<file path="src/rtl/hex_entry_pkg.sv">
// Shared types and constants for the hex number entry block.
package hex_entry_pkg;
  typedef logic [3:0] digit_t;
  typedef logic [2:0] cursor_t;
  localparam int DEFAULT_N_DIGITS = 6;
endpackage

</file>
<file path="src/rtl/key_debouncer.sv">
// Two-flop synchroniser, stable-count debouncer and one-cycle press pulse for an active-low key.
// With HEX_ENTRY_AUTO_REPEAT_EN defined it also exports o_hold for the top-level repeat logic.
module key_debouncer #(
  parameter int DEBOUNCE_CYCLES = 500000
) (
  input  logic clk,
  input  logic reset_n,
  input  logic i_key_n,
`ifdef HEX_ENTRY_AUTO_REPEAT_EN
  output logic o_hold,
`endif
  output logic o_press
);
  localparam int CNT_W = $clog2(DEBOUNCE_CYCLES);
  localparam logic [CNT_W-1:0] CNT_LAST = CNT_W'(DEBOUNCE_CYCLES - 1);

  logic             r_sync1;
  logic             r_sync2;
  logic [1:0]       r_sync_vld;
  logic             r_armed;
  logic             r_db;
  logic             r_press;
  logic [CNT_W-1:0] r_cnt;
  logic             w_accept;

  assign w_accept = (r_sync2 != r_db) && (r_cnt == CNT_LAST);

  // r_armed blocks the pulse for a key that was already down when reset released
  always_ff @(posedge clk or negedge reset_n) begin
    if (!reset_n) begin
      r_sync1    <= 1'b1;
      r_sync2    <= 1'b1;
      r_sync_vld <= 2'b00;
      r_armed    <= 1'b0;
      r_db       <= 1'b1;
      r_press    <= 1'b0;
      r_cnt      <= '0;
    end else begin
      r_sync1    <= i_key_n;
      r_sync2    <= r_sync1;
      r_sync_vld <= {r_sync_vld[0], 1'b1};
      if (r_sync_vld[1] && r_sync2)
        r_armed <= 1'b1;
      if (r_sync2 == r_db) begin
        r_cnt <= '0;
      end else if (w_accept) begin
        r_cnt <= '0;
        r_db  <= r_sync2;
      end else begin
        r_cnt <= r_cnt + 1'b1;
      end
      r_press <= w_accept && !r_sync2 && r_armed;
    end
  end

  assign o_press = r_press;
`ifdef HEX_ENTRY_AUTO_REPEAT_EN
  assign o_hold  = !r_db && !w_accept;
`endif
endmodule

</file>
<file path="src/rtl/hex_number_entry.sv">
// Hex digit entry with cursor for the six-digit display: key[0] writes sw, key[1] moves left.
// Optional macro HEX_ENTRY_AUTO_REPEAT_EN adds auto-repeat on a held key[1].
module hex_number_entry
  import hex_entry_pkg::*;
#(
  parameter int N_DIGITS        = DEFAULT_N_DIGITS,
  parameter int DEBOUNCE_CYCLES = 500000,
  parameter int REPEAT_DELAY    = 25000000,
  parameter int REPEAT_PERIOD   = 5000000
) (
  input  logic                  clk,
  input  logic                  reset_n,
  input  logic [1:0]            key,
  input  logic [3:0]            sw,
  input  logic                  clear,
  output logic [4*N_DIGITS-1:0] number,
  output cursor_t               cursor,
  output logic [N_DIGITS-1:0]   dp_n,
  output logic [1:0]            press
);
  localparam cursor_t               CUR_LAST = cursor_t'(N_DIGITS - 1);
  localparam logic [N_DIGITS-1:0]   DP_ONE   = {{(N_DIGITS-1){1'b0}}, 1'b1};
  localparam logic [N_DIGITS-1:0]   DP_RST   = ~(DP_ONE << (N_DIGITS - 1));

  if (N_DIGITS < 2 || N_DIGITS > 8 || DEBOUNCE_CYCLES < 2 ||
      REPEAT_DELAY < 1 || REPEAT_PERIOD < 1) begin : g_bad_cfg
    $error("hex_number_entry: parameter out of range");
  end

  logic [1:0]                w_db_press;
  logic                      w_p0;
  logic                      w_p1;
  digit_t [N_DIGITS-1:0]     r_number;
  cursor_t                   r_cursor;
  logic [N_DIGITS-1:0]       r_dp_n;
  digit_t [N_DIGITS-1:0]     w_number_nxt;
  cursor_t                   w_cursor_nxt;
  logic [N_DIGITS-1:0]       w_dp_nxt;

`ifdef HEX_ENTRY_AUTO_REPEAT_EN
  logic [1:0] w_db_hold;
`endif

  for (genvar k = 0; k < 2; k++) begin : g_key
    key_debouncer #(
      .DEBOUNCE_CYCLES(DEBOUNCE_CYCLES)
    ) u_db (
      .clk     (clk),
      .reset_n (reset_n),
      .i_key_n (key[k]),
`ifdef HEX_ENTRY_AUTO_REPEAT_EN
      .o_hold  (w_db_hold[k]),
`endif
      .o_press (w_db_press[k])
    );
  end

  assign w_p0 = w_db_press[0];

`ifdef HEX_ENTRY_AUTO_REPEAT_EN
  localparam int RPT_MAX = (REPEAT_DELAY > REPEAT_PERIOD) ? REPEAT_DELAY : REPEAT_PERIOD;
  localparam int RPT_W   = $clog2(RPT_MAX + 1);

  logic [RPT_W-1:0] r_rpt_cnt;
  logic             r_rpt_first;
  logic             r_rpt_held;
  logic             r_rpt_pulse;
  logic             w_rpt_active;
  logic [RPT_W-1:0] w_rpt_last;

  // Repeat only follows a genuine press, and stops on the edge the debounced release lands
  assign w_rpt_active = (r_rpt_held || w_db_press[1]) && w_db_hold[1];
  assign w_rpt_last   = r_rpt_first ? RPT_W'(REPEAT_DELAY - 1) : RPT_W'(REPEAT_PERIOD - 1);

  always_ff @(posedge clk or negedge reset_n) begin
    if (!reset_n) begin
      r_rpt_cnt   <= '0;
      r_rpt_first <= 1'b1;
      r_rpt_held  <= 1'b0;
      r_rpt_pulse <= 1'b0;
    end else begin
      r_rpt_held  <= w_rpt_active;
      r_rpt_pulse <= 1'b0;
      if (!w_rpt_active) begin
        r_rpt_cnt   <= '0;
        r_rpt_first <= 1'b1;
      end else if (r_rpt_cnt == w_rpt_last) begin
        r_rpt_cnt   <= '0;
        r_rpt_first <= 1'b0;
        r_rpt_pulse <= 1'b1;
      end else begin
        r_rpt_cnt <= r_rpt_cnt + 1'b1;
      end
    end
  end

  assign w_p1 = w_db_press[1] || r_rpt_pulse;
`else
  assign w_p1 = w_db_press[1];
`endif

  always_comb begin
    w_number_nxt = r_number;
    w_cursor_nxt = r_cursor;
    if (clear) begin
      w_number_nxt = '0;
      w_cursor_nxt = CUR_LAST;
    end else begin
      if (w_p0) begin
        for (int i = 0; i < N_DIGITS; i++)
          if (r_cursor == cursor_t'(i))
            w_number_nxt[i] = sw;
      end
      // Both keys together: write only, cursor stays
      case ({w_p1, w_p0})
        2'b01:   w_cursor_nxt = (r_cursor == '0) ? CUR_LAST : r_cursor - 3'd1;
        2'b10:   w_cursor_nxt = (r_cursor == CUR_LAST) ? '0 : r_cursor + 3'd1;
        default: w_cursor_nxt = r_cursor;
      endcase
    end
    w_dp_nxt = ~(DP_ONE << w_cursor_nxt);
  end

  always_ff @(posedge clk or negedge reset_n) begin
    if (!reset_n) begin
      r_number <= '0;
      r_cursor <= CUR_LAST;
      r_dp_n   <= DP_RST;
    end else begin
      r_number <= w_number_nxt;
      r_cursor <= w_cursor_nxt;
      r_dp_n   <= w_dp_nxt;
    end
  end

  assign number = r_number;
  assign cursor = r_cursor;
  assign dp_n   = r_dp_n;
  assign press  = {w_p1, w_p0};
endmodule

</file>
<file path="config.mk">
export PLATFORM = ihp-sg13g2
export DESIGN_NAME = hex_number_entry
export DESIGN_NICKNAME = d
export VERILOG_FILES = /design/src/rtl/hex_entry_pkg.sv /design/src/rtl/key_debouncer.sv /design/src/rtl/hex_number_entry.sv
export SDC_FILE = /design/constraint.sdc
export NUM_CORES = 1
export LEC_CHECK = 0
export BUFFER_PORTS_ARGS = -buffer_cell sg13g2_buf_2
export CAP_MARGIN = 20
export CORE_ASPECT_RATIO = 1.5
export CORE_UTILIZATION = 40
export DETAILED_ROUTE_END_ITERATION = 16
export GPL_ROUTABILITY_DRIVEN = 1
export PLACE_DENSITY = 0.64
export SLEW_MARGIN = 25
export SYNTH_ARGS = -nofsm -noshare
export SYNTH_HDL_FRONTEND = slang
export SYNTH_SLANG_ARGS = --single-unit
</file>
<file path="constraint.sdc">
create_clock -name clk -period 1.1 [get_ports clk]
set_input_delay 0.055 -clock clk [delete_from_list [all_inputs] [get_ports clk]]
set_output_delay 0.055 -clock clk [all_outputs]
set_load 0.05 [all_outputs]
</file>
<file path="ihp-sg13g2_excerpts/config.mk">
# Excerpt of ihp-sg13g2/config.mk
# A value set with ?= is a default, which the design's own settings replace.
export DONT_USE_CELLS += \
sg13g2_lgcp_1 \
sg13g2_sighold \
sg13g2_slgcp_1 \
sg13g2_dfrbp_2
export CORE_MARGIN ?= 17.5
export PLACE_DENSITY ?= 0.65
export MIN_ROUTING_LAYER    ?= Metal2
export MAX_ROUTING_LAYER    ?= Metal5
</file>
<file path="ihp-sg13g2_excerpts/tech.lef">
# Excerpt of ihp-sg13g2/lef/sg13g2_tech.lef
LAYER Metal2
  TYPE ROUTING ;
  DIRECTION VERTICAL ;
  PITCH 0.48 ;
  WIDTH 0.20 ;
END Metal2
LAYER Metal3
  TYPE ROUTING ;
  DIRECTION HORIZONTAL ;
  PITCH 0.42 ;
  WIDTH 0.20 ;
END Metal3
LAYER Metal4
  TYPE ROUTING ;
  DIRECTION VERTICAL ;
  PITCH 0.48 ;
  WIDTH 0.20 ;
END Metal4
LAYER Metal5
  TYPE ROUTING ;
  DIRECTION HORIZONTAL ;
  PITCH 0.42 ;
  WIDTH 0.20 ;
END Metal5
# Excerpt of ihp-sg13g2/lef/sg13g2_stdcell.lef
SITE CoreSite
  CLASS CORE ;
  SIZE 0.48 BY 3.78 ;
END CoreSite
</file>
<file path="ihp-sg13g2_excerpts/setRC.tcl">
# Excerpt of ihp-sg13g2/setRC.tcl
# Resistance in kohm and capacitance in pF, per um of wire. Final timing uses extracted values instead.
set_layer_rc -layer Metal2 -resistance 2.53519E-03 -capacitance 1.69121E-04
set_layer_rc -layer Metal3 -resistance 1.54329E-03 -capacitance 1.82832E-04
set_layer_rc -layer Metal4 -resistance 6.31424E-04 -capacitance 1.66454E-04
set_layer_rc -layer Metal5 -resistance 6.84051E-04 -capacitance 8.57431E-05
set_wire_rc -signal -resistance 2.07259E-03 -capacitance 1.73072E-04
set_wire_rc -clock -resistance 2.48603E-03 -capacitance 1.44812E-04
</file>
<file path="ihp-sg13g2_excerpts/cells.lib">
/* An excerpt, not the whole library; the values are those that the flow read. Cells: for some kinds
   of gate, the type with the most instances after synthesis of run 1. It also covers part of the
   worst setup path after synthesis of run 1. Delay tables are given for some arcs of that path, cut
   to the rows and columns near its slews and loads. Where several tables fit an arc's edges, the
   slowest sets its delay; tables that set no delay on this path are left out. The other tables are
   samples, cut to their first index points. Other cells, attributes and tables are omitted. */
/* ihp-sg13g2/lib/sg13g2_stdcell_typ_1p20V_25C.lib */
library (sg13g2_stdcell_typ_1p20V_25C) {
  delay_model : table_lookup;
  capacitive_load_unit (1,pf);
  leakage_power_unit : "1pW";
  time_unit : "1ns";
  voltage_unit : "1V";
  nom_temperature : 25;
  nom_voltage : 1.2;
  operating_conditions (sg13g2_stdcell_typ_1p20V_25C) {
    process : 1;
    temperature : 25;
    voltage : 1.2;
  }
  lu_table_template (TIMING_DELAY_7x7ds1) {
    variable_1 : input_net_transition;
    variable_2 : total_output_net_capacitance;
  }
  power_lut_template (passive_POWER_7x1ds1) {
    variable_1 : input_transition_time;
  }
  cell (sg13g2_buf_1) {
    area : 7.2576;
    pin (X) {
      direction : "output";
      function : "A";
      timing () {
        related_pin : "A";
        timing_sense : positive_unate;
        timing_type : combinational;
        cell_fall (TIMING_DELAY_7x7ds1) {
          index_1 ("0.0186, 0.0966");
          index_2 ("0.0234, 0.039, 0.0648");
          values ( \
            "0.107891, 0.142774, 0.200168", \
            "0.142136, 0.177085, 0.234525" \
          );
        }
      }
    }
    pin (A) {
      direction : "input";
      capacitance : 0.00226339;
    }
  }
  cell (sg13g2_dfrbpq_1) {
    area : 48.9888;
    cell_leakage_power : 510.516;
    pin (Q) {
      direction : "output";
      function : "IQ";
      timing () {
        related_pin : "CLK";
        timing_sense : non_unate;
        timing_type : rising_edge;
        cell_rise (TIMING_DELAY_7x7ds1) {
          index_1 ("0.0186, 0.0966, 0.174");
          index_2 ("0.001, 0.0234, 0.039");
          values ( \
            "0.156312, 0.221556, 0.264872", \
            "0.193883, 0.259702, 0.303134", \
            "0.219552, 0.28525, 0.328671" \
          );
        }
      }
    }
    pin (CLK) {
      direction : "input";
      capacitance : 0.00276968;
      internal_power () {
        rise_power (passive_POWER_7x1ds1) {
          index_1 ("0.0186, 0.0966");
          values ( \
            "0.0110468, 0.0106605" \
          );
        }
      }
    }
    pin (D) {
      direction : "input";
      capacitance : 0.00141962;
    }
    pin (RESET_B) {
      direction : "input";
      capacitance : 0.00508666;
    }
    ff (IQ,IQN) {
      clear : "RESET_B'";
      clocked_on : "CLK";
      next_state : "D";
    }
  }
  cell (sg13g2_inv_1) {
    area : 5.4432;
    cell_leakage_power : 63.0032;
    pin (Y) {
      direction : "output";
      function : "!(A)";
    }
    pin (A) {
      direction : "input";
      capacitance : 0.00286745;
    }
  }
  cell (sg13g2_mux2_2) {
    area : 19.9584;
    pin (X) {
      direction : "output";
      function : "(!S*A0)+(S*A1)";
      timing () {
        related_pin : "S";
        timing_sense : negative_unate;
        timing_type : combinational;
        when : "(A0 * !A1)";
        cell_fall (TIMING_DELAY_7x7ds1) {
          index_1 ("0.174, 0.3294");
          index_2 ("0.001, 0.0468");
          values ( \
            "0.214624, 0.293276", \
            "0.245266, 0.323874" \
          );
        }
      }
    }
    pin (A0) {
      direction : "input";
      capacitance : 0.00277208;
    }
    pin (A1) {
      direction : "input";
      capacitance : 0.00287527;
    }
    pin (S) {
      direction : "input";
      capacitance : 0.00504218;
    }
  }
  cell (sg13g2_nand4_1) {
    area : 10.8864;
    pin (Y) {
      direction : "output";
      function : "!(A*B*C*D)";
      timing () {
        related_pin : "B";
        timing_sense : negative_unate;
        timing_type : combinational;
        cell_fall (TIMING_DELAY_7x7ds1) {
          index_1 ("0.0186, 0.0966, 0.174");
          index_2 ("0.001, 0.0234");
          values ( \
            "0.0712232, 0.249198", \
            "0.0971045, 0.281225", \
            "0.115536, 0.311595" \
          );
        }
      }
    }
    pin (A) {
      direction : "input";
      capacitance : 0.00287103;
    }
    pin (B) {
      direction : "input";
      capacitance : 0.00301034;
    }
    pin (C) {
      direction : "input";
      capacitance : 0.00302907;
    }
    pin (D) {
      direction : "input";
      capacitance : 0.00299934;
    }
  }
  cell (sg13g2_nor2_1) {
    area : 7.2576;
    cell_leakage_power : 82.9235;
    pin (Y) {
      direction : "output";
      function : "!(A+B)";
    }
    pin (A) {
      direction : "input";
      capacitance : 0.00304068;
    }
    pin (B) {
      direction : "input";
      capacitance : 0.00291906;
    }
  }
  cell (sg13g2_nor4_2) {
    area : 21.7728;
    pin (Y) {
      direction : "output";
      function : "!(A+B+C+D)";
      timing () {
        related_pin : "A";
        timing_sense : negative_unate;
        timing_type : combinational;
        cell_rise (TIMING_DELAY_7x7ds1) {
          index_1 ("0.0966, 0.174");
          index_2 ("0.001, 0.0468");
          values ( \
            "0.13666, 0.41212", \
            "0.153314, 0.431654" \
          );
        }
      }
    }
    pin (A) {
      direction : "input";
      capacitance : 0.00575888;
    }
    pin (B) {
      direction : "input";
      capacitance : 0.00571716;
    }
    pin (C) {
      direction : "input";
      capacitance : 0.00567206;
    }
    pin (D) {
      direction : "input";
      capacitance : 0.00553397;
    }
  }
  cell (sg13g2_xnor2_1) {
    area : 14.5152;
    cell_leakage_power : 194.767;
    pin (Y) {
      direction : "output";
      function : "!(A^B)";
    }
    pin (A) {
      direction : "input";
      capacitance : 0.00562179;
    }
    pin (B) {
      direction : "input";
      capacitance : 0.00508831;
    }
  }
}
</file>
======== Cells and area after synthesis of run 1, for the excerpt's cell types ========
instances and area
  cell                           number  area of all instances (um^2)
  dfrbpq_1                       83      4066.1
  nor2_1                         43      312.1
  xnor2_1                        29      420.9
  inv_1                          26      141.5
  buf_1                          17      123.4
  nand4_1                        12      130.6
  nor4_2                         3       65.3
  mux2_2                         1       20.0
  types not in the excerpt (25)  189     1997.6
  all cells                      403     7277.5

======== Slew, load and delay along the worst setup path after synthesis of run 1 ========
Ideal clock, no wire load.
start of the path
  path type ............................... register -> register
  clock arrival at the launching flip-flop .. 0.0000 ns
arcs
  cell      pins    edges       input slew (ns)  load capacitance (pF)  cell delay (ns)
  dfrbpq_1  CLK->Q  rise->rise  0.0000           0.0200                 0.2025
  nand4_1   B->Y    rise->fall  0.0900           0.0022                 0.1050
  buf_1     A->X    fall->fall  0.0722           0.0331                 0.1532
  nor4_2    A->Y    fall->rise  0.1091           0.0158                 0.2283
  mux2_2    S->X    rise->fall  0.2151           0.0030                 0.2261
  nor4_1    C->Y    fall->rise  0.0368           0.0014                 0.1081
at the end point
  arrival ................................. 1.0232 ns
  required time ........................... 0.9597 ns
  setup slack ............................. -0.0635 ns

==> results of run 1 <==
## layout make-up
| type | instances | area [sq um] | area share |
|---|---|---|---|
| flip-flops and latches | 83 | 4080 | 0.440 |
| multi-input cells | 275 | 3010 | 0.324 |
| repair buffers | 140 | 1200 | 0.130 |
| clock buffers | 19 | 764 | 0.0823 |
| inverters | 26 | 142 | 0.0153 |
| clock inverters | 13 | 70.8 | 0.00763 |
| tie cells | 1 | 7.26 | 0.000782 |
## worst max-delay path, stage by stage, from the launching register on
cell	delay, ns
dfrbpq_1	0.22
nand4_1	0.21
buf_1	0.12
buf_1	0.07
nor4_2	0.16
xnor2_1	0.10
nor3_1	0.07
## flip-flops by register name, indices dropped and copies added, names as in the netlist
signal,flops
g_key.u_db.r_sync_vld,2
cursor,3
dp_n,6
g_key.u_db.r_sync2,2
number,24
g_key.u_db.r_cnt,38
g_key.u_db.r_db,2
g_key.u_db.r_armed,2
g_key.u_db.o_press,2
g_key.u_db.r_sync1,2
## power by group
part / internal, mW / total, mW / switching, mW
registers: 4.10 / 4.11 / 0.00955
clock network: 2.23 / 3.20 / 0.974
logic: 0.0591 / 0.156 / 0.0964
## metal layers
layer | GRT usage | wire, um
Metal3 | 0.0859 | 4960
Metal4 | 0.000323 | 385
Metal2 | 0.181 | 7760
Metal5 | 0 | 0
## worst paths after layout
path | endpoint | startpoint | slack, ns | depth (start not counted)
setup / recovery | g_key[0].u_db.r_cnt[16] | g_key[0].u_db.r_cnt[13] | 0.009 | 6
hold / removal | g_key[0].u_db.r_sync_vld[1] | g_key[1].u_db.r_sync_vld[0] | 0.19 | 0
setup reg to reg | g_key[0].u_db.r_cnt[16] | g_key[0].u_db.r_cnt[13] | 0.009 | 6
hold reg to reg | g_key[0].u_db.r_sync_vld[1] | g_key[1].u_db.r_sync_vld[0] | 0.19 | 0
max in group asynchronous | g_key[1].u_db.r_sync_vld[0] | reset_n | 0.31 | 4
min in group asynchronous | number[8] | reset_n | 0.35 | 2
## placed cells by master (no fill, tap or decap), types with 5 or more instances in the layout
cell / n
nand4_1: 12
buf_16: 16
and2_1: 5
nor4_1: 12
dfrbpq_1: 73
nand2b_1: 14
nand3_1: 16
nor2b_1: 17
inv_1: 39
o21ai_1: 5
dlygate4sd3_1: 8
xnor2_1: 29
a21oi_1: 21
nand2_1: 22
nor4_2: 8
mux2_1: 20
buf_2: 59
xor2_1: 7
nor2_1: 42
nor3_1: 19
dfrbpq_2: 10
buf_1: 74
## synth_stat cells, drive strengths merged (2+ instances only)
master,n,share of area
dfrbpq,83,0.56
nor2,43,0.043
xnor2,29,0.058
inv,26,0.019
nand2,23,0.023
a21oi,21,0.026
mux2,21,0.053
nor3,20,0.026
nor4,20,0.034
nor2b,19,0.024
buf,18,0.018
nand2b,16,0.020
nand3,16,0.020
nand4,12,0.018
xor2,7,0.014
and2,5,0.0062
o21ai,5,0.0062
and3,4,0.0070
a21o,3,0.0052
and4,3,0.0060
nand3b,2,0.0035
or2,2,0.0025
## timing repair
item	in CTS	in global routing
setup buffers	3	4
hold endpoints to repair	20	0
setup endpoints to repair	3	31
hold buffers	8	0
pin swaps	4	12
gates resized for setup	0	21
## cells by family after synthesis
logic type      Yosys count  share of synthesized area
compound gates           31                     0.0411
xor+xnor                 36                     0.0718
buf+inv                  44                     0.0376
flops                    83                      0.559
mux                      21                     0.0526
other cells               1                   0.000997
simple gates            187                      0.237
## metrics by stage
stage	util	setup slack (ns)	instances	TNS (ns)	area, sq um
detailed placement	0.459	-0.0236	510	-0.0236	8160
global placement	0.459	0.0126	510	0	8160
finish	0.522	0.00900	557	0	9280
floorplan	-	-0.000486	403	-0.000486	7290
global route	0.522	-0.0458	557	-0.246	9280
CTS	0.514	0.00144	553	0	9150
==> results.toml, run 1 <==
[pwr]
cellPowerDensity_nw_per_um2 = 805
peakVddDrop_uv = 12700
power_mw = 7.47
leakage_nw = 589

[global_route]
antenna_found_initial = 0
gr-usage-all-layers = 0.0634
grt_pass1_wl_um = 20800
grt_pass1_vias = 3328
grt_max_degree = 17
grt_overflow_total = 0

[floorplanning]
die_x_um = 145
ios = 44
die_area_sq_um = 29100
initial_utilization = 0.409
die_h_um = 200
core-area_sq_um = 17800
rows = 43
well_tap_count = 0

[route]
routed_via_density = 5.93
drc = 0
first_iter_violations = 152
dr.pass1.iters = 5
vias = 3304
wirelength_um = 13100
wl_per_cell_um = 23.5
ant_nets = 0

[timing]
tightestPinTransition_ns = 0.329
rsz0062_at_grt = "yes"
drv_fanout = 1
finalCriticalPeriod_ns = 1.09
max_freq_mhz = 917
post-route-period-util = 0.992
finalClockSkew_ns = 0.00497
holdWs_ns = 0.191
slew-limit-headroom = 0.869
setup-violations-final = 0
finalHoldViolCount = 0
slew_violations = 0

[yosys]
ys_seq_area_frac = 0.559
syn-cell-area_sq_um = 7280
syn-instance-count = 403
ys_ff_latch = 83
synth_nets = 412
dominantRegCellSynth = "dfrbpq_1"
yosys.cell_types.count = 33
synth.avg_cell_area_sq_um = 18.1
yosys_warnings = 1

[worst_setup_path]
cp_data_required_time_ns = 1.26
endpoint_kind = "flip-flop"
cp-start-kind = "flip-flop"
crit_arrival_ns = 1.26
critPathMaxFanout = 3
critPathKind = "flip-flop to flip-flop"

[clock_network]
max-clock-path-buffers = 2
cts.sinks = 83
htreeDepth = 4
clock_latency_ns = 0.29
root_buffer = "buf_8"
cts.clk_slew.worst_paths_ns = 0.03
cts_buffers = 17
cts_tree = "done"

[layout]
fill_cells = 990
n_antenna_cell = 0
drive_gt1_frac = 0.187
area_growth_pct = 27.5
fin_nets = 553

[flow_run]
maxCapViolCount = 0

[run_status]
violations = "fanout limit"
status = "finished, violations left"

[min_path]
hold_path_class = "flip-flop to flip-flop"

[placed_design]
gp_congestion = 0.485
portBuffers = 43
dp_hpwl_um = 9820
No activity file was read; power rests on OpenSTA's default activity.
==> inputs of run 2 (changes only) <==
PLACE_DENSITY = 0.63   (was 0.64)
SYNTH_HIERARCHICAL = 1   (was unset)
==> results.toml, run 2 <==
[route]
dr.pass1.iters = 4
routed_via_density = 6.03
vias = 3295
drc = 0
ant_nets = 0
first_iter_violations = 158
wirelength_um = 12500
wl_per_cell_um = 22.9

[timing]
setup-violations-final = 0
finalClockSkew_ns = 0.00499
slew-limit-headroom = 0.891
finalWorstSetupSlack_ns = 0.00519
max_freq_mhz = 913
finalCriticalPeriod_ns = 1.09
rsz0062_at_grt = "yes"
finalHoldViolCount = 0
drv_fanout = 1
tightestPinTransition_ns = 0.273
post-route-period-util = 0.995
slew_violations = 0

[placed_design]
placed_cell_area_sq_um = 8210
dp_hpwl_um = 9430
gp_congestion = 0.509
portBuffers = 43
dp_slack_ns = 0.00324

[layout]
final_area_sq_um = 9270
final_common_cell = "dfrbpq_1"
layout_common_cells = "dfrbpq_1 (73), buf_1 (64), buf_2 (62)"
drive_gt1_frac = 0.222
largest_register_ffs = 38
n_antenna_cell = 0
area_growth_pct = 26.3
fill_cells = 995
regMostFlops = "g_key.u_db/r_cnt"
fin_nets = 546

[worst_setup_path]
critPathKind = "flip-flop to flip-flop"
r2r_end = "g_key[0].u_db/r_cnt[16]"
cp_data_required_time_ns = 1.26
slowest_stage = "nor4_1"
endpoint_kind = "flip-flop"
critPathMaxFanout = 7
crit_arrival_ns = 1.25
slowest_delay_ns = 0.22
path_cells = "nand4_1, buf_4, buf_1, nor4_1, xnor2_1, nor3_1"
r2r-start = "g_key[0].u_db/r_cnt[3]"
reg2reg_depth = 6
cp-start-kind = "flip-flop"
reg2reg_slack_ns = 0.005

[yosys]
synth_common_cells = "dfrbpq_1 (85), nor2_1 (37), nand2_1 (29), inv_1 (28), xnor2_1 (26)"
synth.avg_cell_area_sq_um = 18.4
dominantRegCellSynth = "dfrbpq_1"
yosys.cell_types.count = 33
synth_compound_area_frac = 0.0531
synth_comb_area_leader = "simple AND/OR/NAND/NOR gates"
ys_seq_area_frac = 0.567
yosys_warnings = 5
synth_top_area_share = 0.567
synth_top_area_cell = "dfrbpq_1"
synthXorXnorAreaFrac = 0.0672
syn-instance-count = 398
synth_nets = 407
syn-cell-area_sq_um = 7340
synth_area_leaders = "dfrbpq_1 (57%), xnor2_1 (5.1%), nor2_1 (3.7%)"
synth-simple-area-share = 0.227
yosysMostFrequentCell = "dfrbpq_1"
synth.area.mux_share = 0.0346
ys_ff_latch = 85

[floorplanning]
initial_utilization = 0.411
ios = 44
die_area_sq_um = 29300
rows = 43
well_tap_count = 0
core-area_sq_um = 17900
die_x_um = 146
die_h_um = 201

[clock_network]
max-clock-path-buffers = 2
cts_buffers = 17
cts.sinks = 85
cts.clk_slew.worst_paths_ns = 0.03
root_buffer = "buf_8"
htreeDepth = 4
clock_latency_ns = 0.29
cts_tree = "done"

[global_route]
antenna_found_initial = 0
grt_pass1_wl_um = 20200
grt_overflow_total = 0
grt_max_degree = 17
grt_pass1_vias = 3296
gr-usage-all-layers = 0.0606

[pwr]
p_switching_mw = 1.06
clkPwrFrac = 0.420
leakage_nw = 595
cellPowerDensity_nw_per_um2 = 811
p_sw_frac = 0.141
internal_power_mw = 6.46
power_mw = 7.52
peakVddDrop_uv = 13200
p_comb_frac = 0.020
p_seq_frac = 0.560

[min_path]
hold_path_class = "primary input to async pin"

[flow_run]
maxCapViolCount = 0

[run_status]
violations = "fanout limit"
status = "finished, violations left"
[run 2: worst max path at each step]
| stage | startpoint | to | slack (ns) | cells past startpoint |
|---|---|---|---|---|
| after floorplan | g_key[0].u_db/r_cnt[5] | g_key[0].u_db/r_cnt[17] | 0.005 | 5 |
| after global placement | g_key[0].u_db/r_cnt[3] | g_key[0].u_db/r_cnt[14] | 0.02 | 5 |
| after detailed placement | g_key[0].u_db/r_cnt[3] | g_key[0].u_db/r_cnt[14] | 0.003 | 5 |
| after CTS | g_key[0].u_db/r_cnt[0] | g_key[0].u_db/r_cnt[14] | -0.001 | 5 |
| after global routing | g_key[0].u_db/r_cnt[3] | g_key[0].u_db/r_cnt[16] | -0.05 | 6 |
| final | g_key[0].u_db/r_cnt[3] | g_key[0].u_db/r_cnt[16] | 0.005 | 6 |
[run 2: stage by stage]
step                TNS (ns)  instances  hold slack, ns  utilization
floorplan                  0        398           0.106            -
global placement           0        506           0.166        0.459
detailed placement         0        507           0.166        0.460
CTS                 -0.00118        541          0.0300        0.511
global route          -0.301        546          0.0274        0.519
finish                     0        546          0.0378        0.519
[run 2: power groups by stage]
| stage | combinational [mW] | clock, mW | sequential [mW] |
|---|---|---|---|
| CTS | 0.156 | 3.22 | 4.21 |
| detailed placement | 0.140 | 0 | 4.24 |
| finish | 0.153 | 3.15 | 4.21 |
| floorplan | 0.0367 | 0 | 4.25 |
| global placement | 0.137 | 0 | 4.24 |
| global route | 0.170 | 3.33 | 4.21 |
[run 2: area by class of cell]
type / instances / area (sq um) / area share
clock inverters: 11 / 59.9 / 0.00646
tie cells: 2 / 14.5 / 0.00157
clock buffers: 17 / 749 / 0.0808
multi-input cells: 263 / 2860 / 0.308
flip-flops and latches: 85 / 4190 / 0.451
inverters: 29 / 161 / 0.0174
repair buffers: 139 / 1250 / 0.134
[run 2: repair_timing]
item | 4_1_cts | 5_1_grt
setup endpoints to repair | 4 | 31
hold buffers | 7 | 0
endpoints found under the hold margin | 19 | 0
gates resized for setup | 2 | 27
setup buffers | 0 | 5
pin swaps | 1 | 15
[run 2: cells by family after synthesis]
kind of cell,Yosys count
AND/OR/NAND/NOR,175
AO/OA/AOI/OAI,40
buffers and inverters,48
XOR/XNOR,34
flip-flops,85
multiplexers,14
other,2
[run 2: metal layers]
layer,vias to the layer above,track usage,wire (um)
Metal2,1465,0.171,6830
Metal5,-,0,24
Metal1,1718,-,-
Metal4,2,0.00323,826
Metal3,110,0.0812,4800
[run 2: worst max-delay path: cells and delay by family (launching register included)]
family | cells | cell delay, ns
simple gates | 3 | 0.43
buf+inv | 2 | 0.24
flops | 1 | 0.19
xor+xnor | 1 | 0.10
==> inputs of run 3 (changes only) <==
CORE_UTILIZATION = 53   (was 40)
PLACE_DENSITY = 0.8   (was 0.63)
==> results.toml, run 3 (synthesis gave the netlist of run 2 again) <==
[route]
wl_metal3_um = 4650
wl_per_cell_um = 24.8
wl_metal4_um = 1070
vias = 3418
dr.pass1.iters = 5
first_iter_violations = 331
wl_metal2_um = 7830
drc = 0
ant_nets = 0
wirelength_um = 13600
routed_via_density = 6.24

[run_status]
violations = "fanout limit, setup timing"
status = "finished, violations left"

[global_route]
antenna_found_initial = 0
grt_pass1_vias = 3130
grt_max_degree = 17
gr-usage-all-layers = 0.0793
grt_overflow_total = 0
grt_pass1_wl_um = 20600

[clock_network]
cts_tree = "done"
clock_latency_ns = 0.30
max-clock-path-buffers = 2
root_buffer = "buf_8"
cts_buffers = 17
cts.clk_slew.worst_paths_ns = 0.03
htreeDepth = 4
cts.sinks = 85

[pwr]
p_sw_frac = 0.144
internal_power_mw = 6.50
p_switching_mw = 1.09
leakage_nw = 323
peakVddDrop_uv = 5610
p_comb_frac = 0.020
p_seq_frac = 0.555
power_mw = 7.59
clkPwrFrac = 0.425
cellPowerDensity_nw_per_um2 = 814

[layout]
area_growth_pct = 27.2
n_antenna_cell = 0
final-seq-area_sq_um = 4190
instances_no_fill = 548
multi_input_area_sq_um = 2920
final_common_cell = "buf_1"
regMostFlops = "g_key.u_db/r_cnt"
largest_register_ffs = 38
drive_gt1_frac = 0.232
fin_nets = 544
fill_cells = 567
layout_common_cells = "buf_1 (70), dfrbpq_1 (69), buf_2 (60)"

[worst_setup_path]
r2r_end = "g_key[0].u_db/r_cnt[18]"
r2r-start = "g_key[0].u_db/r_cnt[6]"
crit_arrival_ns = 1.27
critPathMaxFanout = 4
reg2reg_depth = 5
critPathKind = "flip-flop to flip-flop"
cp_data_required_time_ns = 1.25
reg2reg_slack_ns = -0.03
cp-start-kind = "flip-flop"
endpoint_kind = "flip-flop"

[placed_design]
portBuffers = 43
dp_hpwl_um = 9230
gp_congestion = 0.502
dp_cells = 496

[floorplanning]
well_tap_count = 0
die_area_sq_um = 23500
core-area_sq_um = 13400
ios = 44
die_x_um = 131
rows = 37
die_h_um = 179
initial_utilization = 0.550

[timing]
finalClockSkew_ns = 0.00577
finalHoldViolCount = 0
max_freq_mhz = 887
finalWorstSetupSlack_ns = -0.0278
post-route-period-util = 1.03
drv_fanout = 1
slew-limit-headroom = 0.852
setup-violations-final = 4
slew_violations = 0
tightestPinTransition_ns = 0.371
finalCriticalPeriod_ns = 1.13
rsz0062_at_grt = "yes"

[min_path]
hold_path_class = "primary input to async pin"

[flow_run]
maxCapViolCount = 0
## run 3: what timing repair did
item	CTS	global route
pin swaps	3	19
endpoints found under the hold margin	18	0
gates resized for setup	3	36
setup endpoints to repair	7	31
hold buffers	7	0
setup buffers	2	11
gates cloned	0	0
## run 3: cell type report
type	count	area share
flip-flops and latches	85	0.449
multi-input cells	263	0.312
repair buffers	137	0.130
clock buffers	21	0.0834
inverters	29	0.0171
clock inverters	11	0.00641
tie cells	2	0.00155
## run 3: worst max path at each step
stage,start,endpoint,cells past startpoint
after floorplan,g_key[0].u_db/r_cnt[5],g_key[0].u_db/r_cnt[17],5
after global placement,g_key[0].u_db/r_cnt[10],g_key[0].u_db/r_cnt[14],5
after detailed placement,g_key[1].u_db/r_cnt[2],g_key[1].u_db/r_cnt[17],4
after CTS,g_key[0].u_db/r_cnt[10],g_key[0].u_db/r_cnt[18],5
after global routing,g_key[0].u_db/r_cnt[6],g_key[0].u_db/r_cnt[14],5
final,g_key[0].u_db/r_cnt[6],g_key[0].u_db/r_cnt[18],5
## run 3: power by group through the flow
stage / registers, mW / logic [mW] / clock network [mW]
after CTS: 4.21 / 0.154 / 3.27
after global routing: 4.21 / 0.172 / 3.40
final: 4.21 / 0.156 / 3.23
after floorplan: 4.25 / 0.0367 / 0
after detailed placement: 4.24 / 0.137 / 0
after global placement: 4.24 / 0.132 / 0
## run 3: critical path: stages (launching register included)
cell and delay [ns]:
dfrbpq_1 0.22, nand3_1 0.20, nor4_2 0.22, buf_2 0.14, nor2_1 0.05, nor4_2 0.15
## run 3: per-layer routing
| layer | GRT usage | share of wire | vias to the layer above |
|---|---|---|---|
| Metal1 | - | - | 1704 |
| Metal2 | 0.241 | 0.58 | 1552 |
| Metal3 | 0.0942 | 0.34 | 160 |
| Metal4 | 0.00496 | 0.079 | 2 |
| Metal5 | 0 | 0.00044 | - |
## run 3: through the flow
step | setup slack (ns) | setup TNS [ns] | hold slack [ns] | area [sq um] | utilization
final | -0.0278 | -0.0587 | 0.0335 | 9340 | 0.699
after global routing | -0.105 | -0.877 | 0.0416 | 9340 | 0.699
after CTS | 0.00130 | 0 | 0.0349 | 9090 | 0.681
after detailed placement | -0.0110 | -0.0220 | 0.163 | 8100 | 0.607
after global placement | 0.0392 | 0 | 0.163 | 8100 | 0.607
after floorplan | 0.00550 | 0 | 0.106 | 7340 | -
